--- src/rtl/sign_mag_seq_mult_pkg.sv ---
// rtl/sign_mag_seq_mult_pkg.sv - shared width default and controller states for sign_mag_seq_mult
package sign_mag_seq_mult_pkg;

   localparam int WIDTH_DEF = 6;

   typedef enum logic [1:0] {
      IDLE = 2'd0,
      BUSY = 2'd1,
      DONE = 2'd2
   } state_t;

endpackage

--- src/rtl/sign_mag_seq_mult_dp.sv ---
// rtl/sign_mag_seq_mult_dp.sv - shift-and-add datapath: accumulator, operand shifters, iteration counter
module sign_mag_seq_mult_dp #(
   parameter int M  = 5,
   parameter int CW = $clog2(M + 1)
) (
   input  logic           clk,
   input  logic           rst,
   input  logic           load,
   input  logic           step,
   input  logic [M-1:0]   mag_a_in,
   input  logic [M-1:0]   mag_b_in,
   input  logic           sign_in,
   output logic [2*M-1:0] acc_next,
   output logic           last,
   output logic           sign
);

   logic [2*M-1:0] mcand;
   logic [2*M-1:0] acc;
   logic [M-1:0]   mplier;
   logic [CW-1:0]  count;

   // Multiplicand shifts left each step, so the add never needs an index.
   assign acc_next = mplier[0] ? (acc + mcand) : acc;
   assign last     = (count == CW'(1));

   always_ff @(posedge clk or posedge rst) begin
      if (rst) begin
         mcand  <= '0;
         acc    <= '0;
         mplier <= '0;
         count  <= '0;
         sign   <= 1'b0;
      end else if (load) begin
         mcand  <= {{M{1'b0}}, mag_a_in};
         acc    <= '0;
         mplier <= mag_b_in;
         count  <= CW'(M);
         sign   <= sign_in;
      end else if (step) begin
         mcand  <= mcand << 1;
         acc    <= acc_next;
         mplier <= mplier >> 1;
         count  <= count - CW'(1);
      end
   end

endmodule

--- src/rtl/sign_mag_seq_mult.sv ---
// rtl/sign_mag_seq_mult.sv - sequential sign-magnitude multiplier, result valid M cycles after start
module sign_mag_seq_mult
   import sign_mag_seq_mult_pkg::*;
#(
   parameter int WIDTH = WIDTH_DEF
) (
   input  logic               clk,
   input  logic               rst,
   input  logic               start,
   input  logic [WIDTH-1:0]   a,
   input  logic [WIDTH-1:0]   b,
   output logic               done,
   output logic [2*WIDTH-1:0] product
);

   localparam int M = WIDTH - 1;

   state_t         state_q;
   state_t         state_d;
   logic           step;
   logic           last;
   logic           sign;
   logic [2*M-1:0] acc_next;

   sign_mag_seq_mult_dp #(.M(M)) u_dp (
      .clk      (clk),
      .rst      (rst),
      .load     (start),
      .step     (step),
      .mag_a_in (a[M-1:0]),
      .mag_b_in (b[M-1:0]),
      .sign_in  (a[WIDTH-1] ^ b[WIDTH-1]),
      .acc_next (acc_next),
      .last     (last),
      .sign     (sign)
   );

   always_ff @(posedge clk or posedge rst) begin
      if (rst) state_q <= IDLE;
      else     state_q <= state_d;
   end

   // A start in any state reloads; it wins over a pending iteration.
   always_comb begin
      state_d = state_q;
      step    = 1'b0;
      if (start) begin
         state_d = BUSY;
      end else begin
         case (state_q)
            BUSY: begin
               step = 1'b1;
               if (last) state_d = DONE;
            end
            default: state_d = state_q;
         endcase
      end
   end

   // Zero magnitude never carries a sign bit.
   always_ff @(posedge clk or posedge rst) begin
      if (rst) begin
         done    <= 1'b0;
         product <= '0;
      end else if (start) begin
         done    <= 1'b0;
         product <= '0;
      end else if (step && last) begin
         done    <= 1'b1;
         product <= {sign & (|acc_next), {(2*WIDTH-1-2*M){1'b0}}, acc_next};
      end
   end

endmodule

--- config.mk ---
export PLATFORM = asap7
export DESIGN_NAME = sign_mag_seq_mult
export DESIGN_NICKNAME = d
export VERILOG_FILES = /design/src/rtl/sign_mag_seq_mult_pkg.sv /design/src/rtl/sign_mag_seq_mult_dp.sv /design/src/rtl/sign_mag_seq_mult.sv
export SDC_FILE = /design/constraint.sdc
export NUM_CORES = 1
export LEC_CHECK = 0
export ABC_AREA = 1
export ABC_CLOCK_PERIOD_IN_PS = 595
export BUFFER_PORTS_ARGS = -buffer_cell BUFx2_ASAP7_75t_R
export CAP_MARGIN = 0
export CORE_ASPECT_RATIO = 2
export CORE_MARGIN = 2
export CORE_UTILIZATION = 50
export CORNER = WC
export DETAILED_ROUTE_END_ITERATION = 10
export PLACE_DENSITY = 0.71
export SYNTH_ARGS = -nofsm -noshare
export SYNTH_HDL_FRONTEND = slang
export SYNTH_HIERARCHICAL = 1
export SYNTH_MINIMUM_KEEP_SIZE = 0
export SYNTH_SLANG_ARGS = --single-unit
--- constraint.sdc ---
# times in ps, capacitances in fF
create_clock -name clk -period 595 [get_ports clk]
set_input_delay 59.5 -clock clk [delete_from_list [all_inputs] [get_ports clk]]
set_output_delay 59.5 -clock clk [all_outputs]
set_load 1 [all_outputs]
After elaboration in Yosys (flattened, before gate mapping). Index checks and enable logic that the tools add are counted.

Divide/modulo/power cells: 0. Bitwise operators: 2. Eq/ne operators: 2. Multipliers: 0. $add $sub $neg: 2. Shift operators: 0. Muxes and demuxes: 18. Reductions and logical operators: 7. Magnitude comparators: 0.

Operators with widths (count): 10-bit 2-to-1 mux (5); 12-bit 2-to-1 mux (2); 10-bit adder (1); 5-bit 2-to-1 mux (2); 10-bit OR reduction (1); 2-bit nonzero test (4); 2-bit 2-to-1 mux (3); 3-bit 2-to-1 mux (2); 1-bit 2-to-1 mux (4); 3-bit by 1-bit == test with 1-bit output (second input constant) (1); 3-bit by 1-bit subtractor with 3-bit output (second input constant) (1); 2-bit by 1-bit == test with 1-bit output (second input constant) (1); 2-bit AND reduction (1); 1-bit bitwise AND (1); 1-bit logical AND (1); 1-bit XOR (1).

Latch bits: 0. Memories: 0. Word-level logic and storage cells: 39. Output and inout port bits: 13. Input port bits: 15. RAM bits: 0. ROM bits: 0. Flip-flop bits (word level): 44.

Logic depth before layout (Yosys ltp). Gate-level depths: netlist of run 1.

Depth in word-level cells: 6. Mapped depth: 14. Gate-level depth less buffers: 14.

Cells and area by module. Netlist of run 1, hierarchy kept.

Modules (own cells, without submodules): sign_mag_seq_mult_dp (times used 1, cells each 218, seq. area each 10.993 um^2, area each 28.723 um^2); sign_mag_seq_mult (times used 1, cells each 83, seq. area each 4.928 um^2, area each 12.451 um^2).

Least setup slack after synthesis of run 1. OpenSTA, ideal clock, no wires.

Path kind: register to register. Start: register u_dp.mcand[0]. End: register product[11]. Cell stages (with the launch flop): 15. Data required time: 558.4 ps. Data arrival time: 469.9 ps. Path slack: 88.5 ps. Cells stage by stage: DFFASRHQNx1 > NOR2x2 > FAx1 > INVx1 > NAND2x1 > AOI21x1 > AOI21x1 > OAI21x1 > NAND2x1 > AOI21x1 > INVx1 > NOR2x1 > NAND3x1 > NOR2x1 > OAI21x1.

Word-level cells in the longest chain between the ends: 6.

Ends and longest elaborated chain: from (decl) (line sign_mag_seq_mult_dp.sv:18) `logic [2*M-1:0] mcand;`; from (signal assigned) (line sign_mag_seq_mult_dp.sv:35) `mcand <= {{M{1'b0}}, mag_a_in};`; from (signal assigned) (line sign_mag_seq_mult_dp.sv:41) `mcand <= mcand << 1;`; 10-bit adder (line sign_mag_seq_mult_dp.sv:24) `assign acc_next = mplier[0] ? (acc + mcand) : acc;`; 10-bit 2-to-1 mux (line sign_mag_seq_mult_dp.sv:24); via acc_next[8] (line sign_mag_seq_mult.sv:23) `logic [2*M-1:0] acc_next;`; 10-bit OR reduction (line sign_mag_seq_mult.sv:70) `product <= {sign & (|acc_next), {(2*WIDTH-1-2*M){1'b0}}, acc_next};`; 1-bit bitwise AND (line sign_mag_seq_mult.sv:70); 12-bit 2-to-1 mux (line sign_mag_seq_mult.sv:68) `end else if (step && last) begin`; 12-bit 2-to-1 mux (line sign_mag_seq_mult.sv:65) `end else if (start) begin`; to (signal assigned) (line sign_mag_seq_mult.sv:70); to (decl) (line sign_mag_seq_mult.sv:13) `output logic [2*WIDTH-1:0] product`.

The timed path passes the listed nets, and every way through them passes these cells. The select of a mux whose other input is x is not followed. A chain may end at the register's enable or synchronous reset.

Worst setup path after layout of run 1. Ends and elaborated chain as after synthesis.

==> flow_summary.html, run 1 <==
<table>
<tr><th>Metric</th><th>Value</th></tr>
<tr><th colspan="2">Layout</th></tr>
<tr><td>Most common cell after layout, fill and taps aside</td><td>INVx1</td></tr>
<tr><td>Antenna diode count</td><td>0</td></tr>
<tr><td>Multi-input gate area in the final layout</td><td>20.8 sq um</td></tr>
<tr><td>Fraction of layout instances using a drive strength above 1</td><td>21.5%</td></tr>
<tr><td>Highest-count cells in the layout ignoring fill and taps</td><td>INVx1 (56), DFFASRHQNx1 (42), TIEHIx1 (42), BUFx2 (34), NOR2x1 (28)</td></tr>
<tr><td>Area delta synth-&gt;final</td><td>16.2%</td></tr>
<tr><td>Area taken by flip-flops and latches</td><td>15.9 sq um</td></tr>
<tr><td>Layout filler cell count</td><td>463</td></tr>
<tr><td>Final layout net count</td><td>387</td></tr>
<tr><th colspan="2">Floorplan</th></tr>
<tr><td>Y dimension of the die</td><td>16.8 um</td></tr>
<tr><td>I/O pin cnt</td><td>28</td></tr>
<tr><td>Die ar.</td><td>175 sq um</td></tr>
<tr><td>Row Count</td><td>46</td></tr>
<tr><td>Floorplan Core Area</td><td>78.5 sq um</td></tr>
<tr><td>Initial core utilization</td><td>52.5%</td></tr>
<tr><td>Die Width</td><td>10.4 um</td></tr>
<tr><th colspan="2">Clocking</th></tr>
<tr><td>Number of H-tree levels</td><td>2</td></tr>
<tr><td>Post-CTS setup-driven buffer insertion count</td><td>0</td></tr>
<tr><td>Hold buffer count at cts</td><td>2</td></tr>
<tr><td>Number of buffers between clock root and the deepest sink</td><td>2</td></tr>
<tr><td>Clock latency at the later pin of the worst-skew pair</td><td>84 ps</td></tr>
<tr><td>Clock Sinks</td><td>42</td></tr>
<tr><td>Clock tree from TritonCTS</td><td>built</td></tr>
<tr><td>Number of cells upsized or downsized after cts</td><td>0</td></tr>
<tr><td>Clock slew at the register clock pins of the worst setup and hold paths</td><td>39 ps</td></tr>
<tr><td>Root Buffer Master</td><td>BUFx4</td></tr>
<tr><td>CTS Buf Count</td><td>5</td></tr>
<tr><th colspan="2">STA</th></tr>
<tr><td>Clock period minus worst slack</td><td>541 ps</td></tr>
<tr><td>Final Skew</td><td>4.92 ps</td></tr>
<tr><td>Share of the cycle needed by the critical path after routing</td><td>90.9%</td></tr>
<tr><td>Final-report hold violation count</td><td>0</td></tr>
<tr><td>Setup repair after global routing missed its margin</td><td>no</td></tr>
<tr><td>Finish-stage setup viols</td><td>0</td></tr>
<tr><td>Number of pins with negative max-slew slack in the final report</td><td>0</td></tr>
<tr><td>Actual slew at the worst max-slew pin</td><td>268 ps</td></tr>
<tr><td>Post-route setup TNS</td><td>0 ps</td></tr>
<tr><td>Worst-case headroom to the max-slew limit</td><td>16.3%</td></tr>
<tr><td>Min setup slack post-route</td><td>54.2 ps</td></tr>
<tr><td>Upper clock frequency limit</td><td>1850 MHz</td></tr>
<tr><th colspan="2">Global routing</th></tr>
<tr><td>Wire length of the first global-routing pass</td><td>1220 um</td></tr>
<tr><td>Via count of the first global-routing pass</td><td>2,580</td></tr>
<tr><td>Maximum number of pins on one net before global-route repair</td><td>30</td></tr>
<tr><td>All-Layer GR Usage</td><td>5.44%</td></tr>
<tr><td>Grt total ovfl</td><td>0</td></tr>
<tr><th colspan="2">Placed design</th></tr>
<tr><td>Number of I/O port buffers</td><td>26</td></tr>
<tr><td>Gp weighted congestion</td><td>0.527</td></tr>
<tr><td>Pre-CTS worst setup slack</td><td>55.6 ps</td></tr>
<tr><td>Half-perimeter wire length after detailed placement</td><td>613 um</td></tr>
<tr><th colspan="2">Worst setup path</th></tr>
<tr><td>Worst Path Max Fanout</td><td>4</td></tr>
<tr><td>Crit path kind</td><td>flop to flop</td></tr>
<tr><td>Kind of launch point of the worst setup path</td><td>flop</td></tr>
<tr><td>Required time worst endpoint</td><td>650 ps</td></tr>
<tr><td>Slowest Stage Delay on Critical Path</td><td>125 ps</td></tr>
<tr><td>Critical Path, Cell by Cell</td><td>NOR2x2, FAx1, INVx1, NAND2x1, AOI21x1, AOI21x1, OAI21x1, NAND2x1, AOI21x1, INVx1, NOR2x1, NAND3x1, NOR2x1, OAI21x1</td></tr>
<tr><td>CP max stage cell</td><td>DFFASRHQNx1</td></tr>
<tr><td>Worst path most repeated cell</td><td>AOI21x1</td></tr>
<tr><td>Worst-case register-to-register setup slack</td><td>54 ps</td></tr>
<tr><td>Number of cell instances on the worst register-to-register path</td><td>14</td></tr>
<tr><td>Worst reg2reg path endpoint</td><td>product[11]</td></tr>
<tr><td>Kind of end point of the critical path</td><td>flop</td></tr>
<tr><td>Data arrival, critical path</td><td>596 ps</td></tr>
<tr><td>Worst R2R Start</td><td>u_dp/mcand[0]</td></tr>
<tr><th colspan="2">Power and ir drop</th></tr>
<tr><td>Power, Total</td><td>177 uW</td></tr>
<tr><td>Peak ir drop on the vdd network</td><td>1160 uV</td></tr>
<tr><td>Power per standard cell area</td><td>3690 nW/um^2</td></tr>
<tr><td>Leakage</td><td>448 nW</td></tr>
<tr><th colspan="2">Drt</th></tr>
<tr><td>Vias after detailed routing</td><td>2,619</td></tr>
<tr><td>WL/cell</td><td>1.62 um</td></tr>
<tr><td>Detailed-router iteration count before antenna repair</td><td>2</td></tr>
<tr><td>Post-route ant nets</td><td>0</td></tr>
<tr><td>Violation count after the first detailed-routing iteration</td><td>52</td></tr>
<tr><td>Count of unresolved DRC violations after routing</td><td>0</td></tr>
<tr><td>Final routed wirelength across all metal layers</td><td>751 um</td></tr>
<tr><td>Ratio of routed vias to standard cells</td><td>5.64</td></tr>
<tr><th colspan="2">Synthesis</th></tr>
<tr><td>Post-Synthesis Mean Instance Area</td><td>0.137 sq um</td></tr>
<tr><td>Syn Inst Count</td><td>301</td></tr>
<tr><td>Dominant cells by area after synthesis</td><td>DFFASRHQNx1 (39%), OAI21x1 (6.8%), INVx1 (6.1%), NOR2x1 (5.9%), NAND3x1 (5.8%)</td></tr>
<tr><td>Area share of the leading cell type in the synthesized netlist</td><td>38.7%</td></tr>
<tr><td>Netlist Area Pre-Place</td><td>41.2 sq um</td></tr>
<tr><td>Yosys Warn Count</td><td>33</td></tr>
<tr><td>Seq/Total Area, Yosys</td><td>38.7%</td></tr>
<tr><td>Most area-hungry cell type in the Yosys netlist</td><td>DFFASRHQNx1</td></tr>
<tr><td>Unique cell type count in the Yosys netlist</td><td>36</td></tr>
<tr><td>Flops &amp; latches, synth</td><td>42</td></tr>
<tr><th colspan="2">Flow run</th></tr>
<tr><td>Max capacitance violation total</td><td>0</td></tr>
<tr><th colspan="2">Outcome</th></tr>
<tr><td>Outcome</td><td>completed</td></tr>
<tr><th colspan="2">Hold path</th></tr>
<tr><td>Class of the tightest hold or removal check</td><td>input port to asynchronous set/reset pin</td></tr>
</table>
[sequential cells by signal (all words and copies together) (netlist names)]
| register | flops |
|---|---|
| product | 11 |
| state_q | 2 |
| u_dp/count | 3 |
| u_dp/sign | 1 |
| u_dp/mcand | 10 |
| u_dp/acc | 10 |
| u_dp/mplier | 5 |
[power breakdown]
group / switching (mW) / internal, mW / total [mW] / leakage (nW)
clock network: 0.0229 / 0.0190 / 0.0419 / 15.7
registers: 0.00771 / 0.0565 / 0.0643 / 86.8
logic: 0.0441 / 0.0259 / 0.0704 / 346
[cell type report]
| cell class | count | area share [%] |
|---|---|---|
| Multi-Input combinational cell | 178 | 43.6 |
| Sequential cell | 42 | 33.3 |
| Inverter | 67 | 6.55 |
| Tap cell | 92 | 5.61 |
| Timing Repair Buffer | 34 | 5.18 |
| Tie cell | 43 | 3.93 |
| Clock buffer | 6 | 1.49 |
| Clock inverter | 2 | 0.396 |
[worst max-delay path: cells and delay by family, from the launching register on]
kind / cells / cell delay (ps)
AO/OA/AOI/OAI: 5 / 105
buffers and inverters: 2 / 68
adder cells (fa/ha/maj): 1 / 53
AND/OR/NAND/NOR: 6 / 159
flip-flops: 1 / 125
[routing by layer]
metal  GRT usage, %  wire (um)  up-vias
M4             1.25         25       25
M6                0          0        0
M2             8.73        240     1477
M3             14.0        461       79
M1                -          -     1038
M7                0          0        -
M5             1.80         23        0
[worst max path at each step]
stage	from	end	slack, ps	depth (start not counted)
floorplan	u_dp/mcand[0]	product[11]	89	14
global placement	u_dp/mcand[0]	product[11]	68	14
detailed placement	u_dp/mcand[0]	product[11]	56	14
CTS	u_dp/mcand[0]	product[11]	50	14
global route	u_dp/mcand[0]	product[11]	26	14
finish	u_dp/mcand[0]	product[11]	54	14
[synthesized netlist by cell type]
master,instances
OAI21x1,24
OAI22x1,6
AO32x1,1
AO21x1,10
INVx4,1
BUFx6f,2
AO221x1,4
BUFx3,1
AO22x1,11
AOI221x1,1
NOR3x2,1
NAND2x1,27
INVx1,57
NAND3x2,1
NAND2x2,2
XOR2x2,5
AND3x1,3
DFFASRHQNx1,42
AOI22x1,1
AND2x2,6
OA21x2,3
TIEHIx1,2
BUFx12f,1
AOI21x1,12
INVx2,8
FAx1,1
BUFx2,7
INVx3,1
NOR2x2,3
XOR2x1,3
MAJx2,2
TIELOx1,1
OR3x1,4
NAND3x1,15
NOR2x1,28
XNOR2x2,4
[cell families after synthesis]
group	after synthesis	share of synthesized area (%)
AND/OR/NAND/NOR	90	23.5
XOR/XNOR	12	4.78
other	3	0.319
buffers and inverters	78	10.4
AO/OA/AOI/OAI	73	21.2
flip-flops	42	38.7
adder cells (fa/ha/maj)	3	1.13
[through the flow]
stage	hold slack [ps]	std cells	utilization, %	instance area (sq um)
floorplan	66.1	341	-	42.9
global placement	87.2	453	59.6	46.7
detailed placement	89.1	453	59.6	46.7
CTS	0.307	463	60.9	47.8
global route	7.51	464	61.0	47.9
finish	12.3	464	61.0	47.9
(Power assumes the default switching activity.)
==> run 2: changes to the inputs <==
--- a/config.mk
+++ b/config.mk
@@ -14,7 +14,7 @@
 export CORE_UTILIZATION = 50
 export CORNER = WC
 export DETAILED_ROUTE_END_ITERATION = 10
-export PLACE_DENSITY = 0.71
+export PLACE_DENSITY = 0.68
 export SYNTH_ARGS = -nofsm -noshare
 export SYNTH_HDL_FRONTEND = slang
 export SYNTH_HIERARCHICAL = 1
==> run 2 against run 1 <==
Effect of this change: fmax increased by 0.62%; critical path type unchanged; utilization decreased by 0.093 points; global-route usage hardly changed; flip-flop and latch count is the same; clock skew is 0.86 ps higher; die area unchanged; non-clock buffer count is the same.
==> flow_summary.html, run 2 (synthesis results as in run 1) <==
<table>
<tr><th>Metric</th><th>Value</th></tr>
<tr><th colspan="2">Outcome</th></tr>
<tr><td>Outcome</td><td>completed</td></tr>
<tr><th colspan="2">Worst setup path</th></tr>
<tr><td>Kind of end point of the critical path</td><td>flop</td></tr>
<tr><td>Dominant delay contributor by cell family on the critical path</td><td>simple AND/OR/NAND/NOR gates</td></tr>
<tr><td>Number of cell instances on the worst register-to-register path</td><td>14 (unchanged)</td></tr>
<tr><td>Required time worst endpoint</td><td>647 ps (-3 ps)</td></tr>
<tr><td>Worst path most repeated cell</td><td>AOI21x1</td></tr>
<tr><td>Slowest Stage Delay on Critical Path</td><td>123 ps (-2 ps)</td></tr>
<tr><td>Depth of the critical timing path with buffers and inverters included</td><td>14 (unchanged)</td></tr>
<tr><td>Crit path kind</td><td>flop to flop</td></tr>
<tr><td>Bufs and invs on worst path</td><td>2 (unchanged)</td></tr>
<tr><td>Kind of launch point of the worst setup path</td><td>flop</td></tr>
<tr><td>Data arrival, critical path</td><td>590 ps (-6 ps)</td></tr>
<tr><td>Critical Path, Cell by Cell</td><td>NOR2x2, FAx1, INVx1, NAND2x1, AOI21x1, AOI21x1, OAI21x1, NAND2x1, AOI21x1, INVx1, NOR2x1, NAND3x1, NOR2x1, OAI21x1</td></tr>
<tr><td>CP max stage cell</td><td>DFFASRHQNx1</td></tr>
<tr><td>Worst Path Max Fanout</td><td>4 (unchanged)</td></tr>
<tr><th colspan="2">Drt</th></tr>
<tr><td>Post-route ant nets</td><td>0 (unchanged)</td></tr>
<tr><td>Vias after detailed routing</td><td>2,587 (-1.2%)</td></tr>
<tr><td>M2 Routed Length</td><td>230 um (-4.2%)</td></tr>
<tr><td>WL/cell</td><td>1.60 um (-1.1%)</td></tr>
<tr><td>Detailed-router iteration count before antenna repair</td><td>2 (unchanged)</td></tr>
<tr><td>Highest routed layer</td><td>M5</td></tr>
<tr><td>Count of unresolved DRC violations after routing</td><td>0 (unchanged)</td></tr>
<tr><td>Violation count after the first detailed-routing iteration</td><td>33 (-37%)</td></tr>
<tr><td>Ratio of routed vias to standard cells</td><td>5.58 (-1.2%)</td></tr>
<tr><td>Final routed wirelength across all metal layers</td><td>743 um (-1.1%)</td></tr>
<tr><td>Routed M3 length</td><td>448 um (-2.8%)</td></tr>
<tr><td>Wire length on M4</td><td>34 um (+36%)</td></tr>
<tr><th colspan="2">STA</th></tr>
<tr><td>Worst-case headroom to the max-slew limit</td><td>15.4% (-0.93 points)</td></tr>
<tr><td>Final Skew</td><td>5.78 ps (+0.862 ps)</td></tr>
<tr><td>Finish-stage setup viols</td><td>0 (unchanged)</td></tr>
<tr><td>Post-route setup TNS</td><td>0 ps (unchanged)</td></tr>
<tr><td>Actual slew at the worst max-slew pin</td><td>271 ps (+2.97 ps)</td></tr>
<tr><td>Upper clock frequency limit</td><td>1860 MHz (+0.62%)</td></tr>
<tr><td>Share of the cycle needed by the critical path after routing</td><td>90.3% (-0.56 points)</td></tr>
<tr><td>Setup repair after global routing missed its margin</td><td>no</td></tr>
<tr><td>Final-report hold violation count</td><td>0 (unchanged)</td></tr>
<tr><td>Clock period minus worst slack</td><td>537 ps (-3.33 ps)</td></tr>
<tr><td>Number of pins with negative max-slew slack in the final report</td><td>0 (unchanged)</td></tr>
<tr><th colspan="2">Power and ir drop</th></tr>
<tr><td>Fraction of power consumed by the clock network</td><td>22.5% (-1.2 points)</td></tr>
<tr><td>Power dissipated by switching net loads</td><td>73.4 uW (-1.8%)</td></tr>
<tr><td>Peak ir drop on the vdd network</td><td>1070 uV (-7.7%)</td></tr>
<tr><td>Cell Int Power</td><td>99.9 uW (-1.5%)</td></tr>
<tr><td>Seq pwr share</td><td>37.0% (+0.6 points)</td></tr>
<tr><td>Comb power frac</td><td>40.5% (+0.7 points)</td></tr>
<tr><td>Power per standard cell area</td><td>3640 nW/um^2 (-1.5%)</td></tr>
<tr><td>Switching Fraction</td><td>42.3% (-0.071 points)</td></tr>
<tr><td>Leakage</td><td>446 nW (-0.45%)</td></tr>
<tr><th colspan="2">Clocking</th></tr>
<tr><td>Number of cells upsized or downsized after cts</td><td>0 (unchanged)</td></tr>
<tr><td>Root Buffer Master</td><td>BUFx4</td></tr>
<tr><td>Number of H-tree levels</td><td>2 (unchanged)</td></tr>
<tr><td>Clock latency at the later pin of the worst-skew pair</td><td>83 ps (about the same)</td></tr>
<tr><td>Number of buffers between clock root and the deepest sink</td><td>2 (unchanged)</td></tr>
<tr><td>Post-CTS setup-driven buffer insertion count</td><td>0 (unchanged)</td></tr>
<tr><td>Clock slew at the register clock pins of the worst setup and hold paths</td><td>38 ps (about the same)</td></tr>
<tr><td>Clock tree from TritonCTS</td><td>built</td></tr>
<tr><td>CTS Buf Count</td><td>5 (unchanged)</td></tr>
<tr><td>Clock Sinks</td><td>42 (unchanged)</td></tr>
<tr><th colspan="2">Floorplan</th></tr>
<tr><td>Row Count</td><td>46 (unchanged)</td></tr>
<tr><td>Die ar.</td><td>175 sq um (unchanged)</td></tr>
<tr><td>I/O pin cnt</td><td>28 (unchanged)</td></tr>
<tr><td>Initial core utilization</td><td>52.5% (unchanged)</td></tr>
<tr><td>Y dimension of the die</td><td>16.8 um (unchanged)</td></tr>
<tr><td>Floorplan Core Area</td><td>78.5 sq um (unchanged)</td></tr>
<tr><td>Die Width</td><td>10.4 um (unchanged)</td></tr>
<tr><th colspan="2">Global routing</th></tr>
<tr><td>Wire length of the first global-routing pass</td><td>1210 um (-0.57%)</td></tr>
<tr><td>Via count of the first global-routing pass</td><td>2,565 (-0.58%)</td></tr>
<tr><td>Grt total ovfl</td><td>0 (unchanged)</td></tr>
<tr><td>Maximum number of pins on one net before global-route repair</td><td>30 (unchanged)</td></tr>
<tr><td>All-Layer GR Usage</td><td>5.39% (-0.044 points)</td></tr>
<tr><th colspan="2">Flow run</th></tr>
<tr><td>Max capacitance violation total</td><td>0 (unchanged)</td></tr>
<tr><th colspan="2">Layout</th></tr>
<tr><td>Highest-count cells in the layout ignoring fill and taps</td><td>INVx1 (56), DFFASRHQNx1 (42), TIEHIx1 (42), BUFx2 (34), NOR2x1 (28)</td></tr>
<tr><td>Fraction of layout instances using a drive strength above 1</td><td>21.5% (unchanged)</td></tr>
<tr><td>Number of non-filler instances in the completed layout</td><td>464 (unchanged)</td></tr>
<tr><td>Area taken by flip-flops and latches</td><td>15.9 sq um (unchanged)</td></tr>
<tr><td>Area delta synth-&gt;final</td><td>16.0%</td></tr>
<tr><td>Most common cell after layout, fill and taps aside</td><td>INVx1</td></tr>
<tr><td>Largest registers</td><td>product x11, u_dp/acc x10, u_dp/mcand x10</td></tr>
<tr><td>Register name with the most flops</td><td>product</td></tr>
<tr><td>Final layout net count</td><td>387 (unchanged)</td></tr>
<tr><td>Multi-input gate area in the final layout</td><td>20.8 sq um (unchanged)</td></tr>
<tr><td>Layout filler cell count</td><td>460 (-0.65%)</td></tr>
<tr><td>Number of flip-flops under the largest register name</td><td>11 (unchanged)</td></tr>
<tr><td>Antenna diode count</td><td>0 (unchanged)</td></tr>
<tr><th colspan="2">Hold path</th></tr>
<tr><td>Class of the tightest hold or removal check</td><td>input port to asynchronous set/reset pin</td></tr>
<tr><th colspan="2">Placed design</th></tr>
<tr><td>Half-perimeter wire length after detailed placement</td><td>609 um (-0.69%)</td></tr>
<tr><td>Gp weighted congestion</td><td>0.539 (+2.4%)</td></tr>
<tr><td>Number of I/O port buffers</td><td>26 (unchanged)</td></tr>
<tr><td>Cell Count Post-Placement</td><td>453 (unchanged)</td></tr>
</table>
[run 2: routing by layer]
metal | up-vias | track usage [%]
M3 | 84 | 13.6
M1 | 1038 | -
M7 | - | 0
M6 | 0 | 0
M5 | 0 | 2.05
M2 | 1434 | 8.76
M4 | 31 | 1.23
[run 2: timing repair]
item | CTS | global route
endpoints found under the setup margin | 0 | 0
hold endpoints to repair | 0 | 3
hold buffers | 0 | 3
[run 2: metrics by stage]
step / utilization [%] / hold WS [ps] / instance area [sq um] / power [mW] / worst slack [ps]
6_report: 60.9 / 14.2 / 47.8 / 0.174 / 57.5
5_1_grt: 60.9 / 11.9 / 47.8 / 0.182 / 28.5
4_1_cts: 60.6 / 0.812 / 47.6 / 0.175 / 55.0
3_5_place_dp: 59.6 / 88.6 / 46.7 / 0.136 / 59.6
3_3_place_gp: 59.6 / 86.3 / 46.7 / 0.136 / 68.2
2_1_floorplan: - / 66.1 / 42.9 / 0.127 / 88.5
[run 2: worst paths after layout]
path / start / end / slack, ps
setup reg to reg: u_dp/mcand[0] / product[11] / 58
max in group asynchronous: rst / u_dp/acc[5] / 523
min in group clk: a[1] / u_dp/mcand[1] / 17
hold / removal: rst / state_q[0] / 14
hold reg to reg: u_dp/count[0] / u_dp/count[0] / 88
setup / recovery: u_dp/mcand[0] / product[11] / 58
[run 2: cell type report]
cell class              instances  share of cell area (%)
clock inverters                 2                   0.305
repair buffers                 34                    5.19
tie cells                      43                    3.94
inverters                      67                    6.56
well taps                      92                    5.61
flip-flops and latches         42                    33.3
multi-input cells             178                    43.6
clock buffers                   6                    1.43
[run 2: power by group through the flow]
stage	registers (mW)	logic, mW	clock network [mW]
2_1_floorplan	0.0648	0.0627	0
3_3_place_gp	0.0655	0.0702	0
3_5_place_dp	0.0657	0.0705	0
4_1_cts	0.0643	0.0708	0.0401
5_1_grt	0.0649	0.0746	0.0424
6_report	0.0643	0.0705	0.0390
==> run 3: changes to the inputs <==
--- a/config.mk
+++ b/config.mk
@@ -17,6 +17,4 @@
 export PLACE_DENSITY = 0.68
 export SYNTH_ARGS = -nofsm -noshare
 export SYNTH_HDL_FRONTEND = slang
-export SYNTH_HIERARCHICAL = 1
-export SYNTH_MINIMUM_KEEP_SIZE = 0
 export SYNTH_SLANG_ARGS = --single-unit
==> run 3 against run 2 <==
Effect of this change: cell count increased by 0.86%; global-route usage is 0.087 points higher; final area decreased by 2.3%; total power fell by 10%; clock power is 8.5% lower; combinational power is 16% lower; synthesized area fell by 2.8%; sequential power is 5.4% lower; hold slack lost 2.6 ps; first-iteration DRC count rose by 24%; utilization fell by 0.86 points; setup slack better by 7.6 ps; critical path type unchanged; highest routed layer unchanged.
==> flow_summary.html, run 3 <==
<table>
<tr><th>Metric</th><th>Value</th></tr>
<tr><th colspan="2">Worst setup path</th></tr>
<tr><td>Worst Path Max Fanout</td><td>4 (unchanged)</td></tr>
<tr><td>Worst-case register-to-register setup slack</td><td>65 ps (+8 ps)</td></tr>
<tr><td>Data arrival, critical path</td><td>584 ps (-5 ps)</td></tr>
<tr><td>Kind of launch point of the worst setup path</td><td>flop</td></tr>
<tr><td>Kind of end point of the critical path</td><td>flop</td></tr>
<tr><td>Required time worst endpoint</td><td>649 ps (+2 ps)</td></tr>
<tr><td>Crit path kind</td><td>flop to flop</td></tr>
<tr><th colspan="2">Synthesis</th></tr>
<tr><td>Flops &amp; latches, synth</td><td>42 (unchanged)</td></tr>
<tr><td>Main combinational cell family by area after synthesis</td><td>simple AND/OR/NAND/NOR gates</td></tr>
<tr><td>Yosys Warn Count</td><td>1 (-97%)</td></tr>
<tr><td>Unique cell type count in the Yosys netlist</td><td>36 (unchanged)</td></tr>
<tr><td>Most area-hungry cell type in the Yosys netlist</td><td>DFFASRHQNx1</td></tr>
<tr><td>Fraction of the mapped netlist area in simple logic gates</td><td>23.3% (-0.17 points)</td></tr>
<tr><td>Syn Inst Count</td><td>305 (+1.3%)</td></tr>
<tr><td>Xor/xnor cell area share of the yosys netlist</td><td>4.48% (-0.30 points)</td></tr>
<tr><td>Compound-cell area share of the yosys netlist</td><td>22.0% (+0.71 points)</td></tr>
<tr><td>Seq/Total Area, Yosys</td><td>39.8% (+1.1 points)</td></tr>
<tr><td>Fraction of the mapped netlist area in adder cells</td><td>1.17% (+0.032 points)</td></tr>
<tr><td>Most instantiated library cell after synthesis</td><td>INVx1</td></tr>
<tr><td>Dominant cells by area after synthesis</td><td>DFFASRHQNx1 (40%), NOR2x1 (8.3%), OAI21x1 (7.0%), NAND2x1 (6.6%), INVx1 (6.0%)</td></tr>
<tr><td>Fraction of registers with async set or reset after synthesis</td><td>100% (unchanged)</td></tr>
<tr><td>Top flip-flop cell by instance count after synthesis</td><td>DFFASRHQNx1</td></tr>
<tr><td>Netlist Area Pre-Place</td><td>40.0 sq um (-2.8%)</td></tr>
<tr><td>Synth top cells by count</td><td>INVx1 (55), DFFASRHQNx1 (42), NOR2x1 (38)</td></tr>
<tr><td>Area share of the leading cell type in the synthesized netlist</td><td>39.8% (+1.1 points)</td></tr>
<tr><td>Post-Synthesis Mean Instance Area</td><td>0.131 sq um (-4.0%)</td></tr>
<tr><th colspan="2">STA</th></tr>
<tr><td>Actual slew at the worst max-slew pin</td><td>175 ps (-95.8 ps)</td></tr>
<tr><td>Final-report hold violation count</td><td>0 (unchanged)</td></tr>
<tr><td>Setup repair after global routing missed its margin</td><td>no</td></tr>
<tr><td>Number of pins with negative max-slew slack in the final report</td><td>0 (unchanged)</td></tr>
<tr><td>Finish-stage setup viols</td><td>0 (unchanged)</td></tr>
<tr><td>Clock period minus worst slack</td><td>530 ps (-7.60 ps)</td></tr>
<tr><td>Worst hold slack after final layout</td><td>11.6 ps (-2.59 ps)</td></tr>
<tr><td>Post-route setup TNS</td><td>0 ps (unchanged)</td></tr>
<tr><td>Upper clock frequency limit</td><td>1890 MHz (+1.4%)</td></tr>
<tr><td>Worst-case headroom to the max-slew limit</td><td>45.3% (+30 points)</td></tr>
<tr><td>Share of the cycle needed by the critical path after routing</td><td>89.1% (-1.3 points)</td></tr>
<tr><td>Min setup slack post-route</td><td>65.1 ps (+7.60 ps)</td></tr>
<tr><td>Final Skew</td><td>5.59 ps (-0.190 ps)</td></tr>
<tr><th colspan="2">Power and ir drop</th></tr>
<tr><td>Leakage</td><td>448 nW (+0.32%)</td></tr>
<tr><td>Power per standard cell area</td><td>3340 nW/um^2 (-8.2%)</td></tr>
<tr><td>Peak ir drop on the vdd network</td><td>1060 uV (-0.89%)</td></tr>
<tr><th colspan="2">Global routing</th></tr>
<tr><td>Maximum number of pins on one net before global-route repair</td><td>28 (-6.7%)</td></tr>
<tr><td>Via count of the first global-routing pass</td><td>2,472 (-3.6%)</td></tr>
<tr><td>Wire length of the first global-routing pass</td><td>1220 um (+0.49%)</td></tr>
<tr><td>All-Layer GR Usage</td><td>5.48% (+0.087 points)</td></tr>
<tr><td>Grt total ovfl</td><td>0 (unchanged)</td></tr>
<tr><th colspan="2">Placed design</th></tr>
<tr><td>Half-perimeter wire length after detailed placement</td><td>610 um (+0.23%)</td></tr>
<tr><td>Pre-CTS worst setup slack</td><td>66.4 ps (+6.79 ps)</td></tr>
<tr><td>Gp weighted congestion</td><td>0.539 (about the same)</td></tr>
<tr><td>Number of I/O port buffers</td><td>26 (unchanged)</td></tr>
<tr><th colspan="2">Layout</th></tr>
<tr><td>Antenna diode count</td><td>0 (unchanged)</td></tr>
<tr><td>Most common cell after layout, fill and taps aside</td><td>INVx1</td></tr>
<tr><td>Final layout net count</td><td>391 (+1.0%)</td></tr>
<tr><td>Area delta synth-&gt;final</td><td>16.6%</td></tr>
<tr><td>Largest registers</td><td>product x11, u_dp.acc x10, u_dp.mcand x10</td></tr>
<tr><td>Highest-count cells in the layout ignoring fill and taps</td><td>INVx1 (54), DFFASRHQNx1 (42), TIEHIx1 (42), NOR2x1 (38), BUFx2 (34)</td></tr>
<tr><td>Number of flip-flops under the largest register name</td><td>11 (unchanged)</td></tr>
<tr><td>Fraction of the core area covered by cells at the end of the flow</td><td>60.0% (-0.86 points)</td></tr>
<tr><td>Fraction of layout instances using a drive strength above 1</td><td>22.1% (+0.57 points)</td></tr>
<tr><td>Register name with the most flops</td><td>product</td></tr>
<tr><th colspan="2">Drt</th></tr>
<tr><td>Routed M3 length</td><td>438 um (-2.2%)</td></tr>
<tr><td>Wire length on M4</td><td>41 um (+21%)</td></tr>
<tr><td>Vias after detailed routing</td><td>2,647 (+2.3%)</td></tr>
<tr><td>Count of unresolved DRC violations after routing</td><td>0 (unchanged)</td></tr>
<tr><td>Final routed wirelength across all metal layers</td><td>756 um (+1.7%)</td></tr>
<tr><td>WL/cell</td><td>1.62 um (+0.88%)</td></tr>
<tr><td>Violation count after the first detailed-routing iteration</td><td>41 (+24%)</td></tr>
<tr><td>Post-route ant nets</td><td>0 (unchanged)</td></tr>
<tr><td>Ratio of routed vias to standard cells</td><td>5.66 (+1.4%)</td></tr>
<tr><td>M2 Routed Length</td><td>254 um (+10%)</td></tr>
<tr><td>Detailed-router iteration count before antenna repair</td><td>4 (+2)</td></tr>
<tr><th colspan="2">Clocking</th></tr>
<tr><td>Clock tree from TritonCTS</td><td>built</td></tr>
<tr><td>Root Buffer Master</td><td>BUFx4</td></tr>
<tr><td>Clock slew at the register clock pins of the worst setup and hold paths</td><td>37 ps (about the same)</td></tr>
<tr><td>CTS Buf Count</td><td>5 (unchanged)</td></tr>
<tr><td>Post-CTS setup-driven buffer insertion count</td><td>0 (unchanged)</td></tr>
<tr><td>Number of buffers between clock root and the deepest sink</td><td>2 (unchanged)</td></tr>
<tr><td>Clock latency at the later pin of the worst-skew pair</td><td>82 ps (about the same)</td></tr>
<tr><td>Clock Sinks</td><td>42 (unchanged)</td></tr>
<tr><td>Number of H-tree levels</td><td>2 (unchanged)</td></tr>
<tr><th colspan="2">Floorplan</th></tr>
<tr><td>Floorplan Core Area</td><td>77.8 sq um (-0.85%)</td></tr>
<tr><td>I/O pin cnt</td><td>28 (unchanged)</td></tr>
<tr><td>Initial core utilization</td><td>51.5% (-1.0 points)</td></tr>
<tr><td>Die Width</td><td>10.3 um (-0.85%)</td></tr>
<tr><td>Die ar.</td><td>172 sq um (-1.9%)</td></tr>
<tr><td>Y dimension of the die</td><td>16.7 um (-1.1%)</td></tr>
<tr><td>Row Count</td><td>46 (unchanged)</td></tr>
<tr><th colspan="2">Outcome</th></tr>
<tr><td>Outcome</td><td>completed</td></tr>
<tr><th colspan="2">Flow run</th></tr>
<tr><td>Max capacitance violation total</td><td>0 (unchanged)</td></tr>
<tr><th colspan="2">Hold path</th></tr>
<tr><td>Class of the tightest hold or removal check</td><td>input port to flop</td></tr>
</table>
-- run 3: worst paths after layout --
kind	cells past startpoint	startpoint	end
worst max-delay path	12	u_dp.acc[1]	product[11]
worst min-delay path	3	b[5]	u_dp.sign
worst max register to register	12	u_dp.acc[1]	product[11]
worst min register to register	2	u_dp.mplier[1]	u_dp.mplier[0]
max in group asynchronous	3	rst	u_dp.acc[3]
min in group asynchronous	2	rst	product[9]
-- run 3: per-layer routing --
layer  global-route usage (%)  share of wire, %
M5                       1.71               2.6
M7                          0                 0
M4                       1.45               5.4
M3                       13.0                58
M6                          0                 0
M2                       10.1                34
-- run 3: metrics by stage --
| step | power (mW) | area [sq um] | instances |
|---|---|---|---|
| finish | 0.156 | 46.7 | 468 |
| global placement | 0.121 | 45.8 | 458 |
| detailed placement | 0.122 | 45.8 | 458 |
| CTS | 0.157 | 46.6 | 466 |
| global route | 0.163 | 46.7 | 468 |
| floorplan | 0.113 | 41.8 | 346 |
-- run 3: worst max-delay path, cell delays in order (launching register included) --
cell and delay, ps:
DFFASRHQNx1 117, INVx1 44, FAx1 107, NOR2x1 22, AO21x1 34, NOR2x1 22, NAND2x1 24, AOI21x1 17
NAND2x1 23, NOR2x1 20, NAND3x1 30, OAI21x1 24, NAND2x2 17
-- run 3: final cells by class --
class | count | area, sq um
fillers | 488 | 31.1
multi-input cells | 191 | 20.4
flip-flops and latches | 42 | 15.9
well taps | 92 | 2.68
inverters | 58 | 2.60
repair buffers | 34 | 2.49
tie cells | 43 | 1.88
clock buffers | 6 | 0.583
clock inverters | 2 | 0.160
-- run 3: cell families (layout without fill, tap and decap cells) --
group	after synthesis	count (layout)
compound gates	78	78
xor+xnor	11	11
fa+ha+maj	3	3
buf+inv	70	100
flops	42	42
other cells	2	43
simple gates	99	99
-- run 3: report_power, final --
part | internal [mW] | switching [mW]
Combinational | 0.0242 | 0.0349
Sequential | 0.0537 | 0.00703
Clock | 0.0144 | 0.0213
Total | 0.0923 | 0.0632
-- run 3: repair_timing --
item / 4_1_cts / 5_1_grt
endpoints found under the hold margin: 0 / 2
gates resized for setup: 0 / 0
hold buffers: 0 / 2
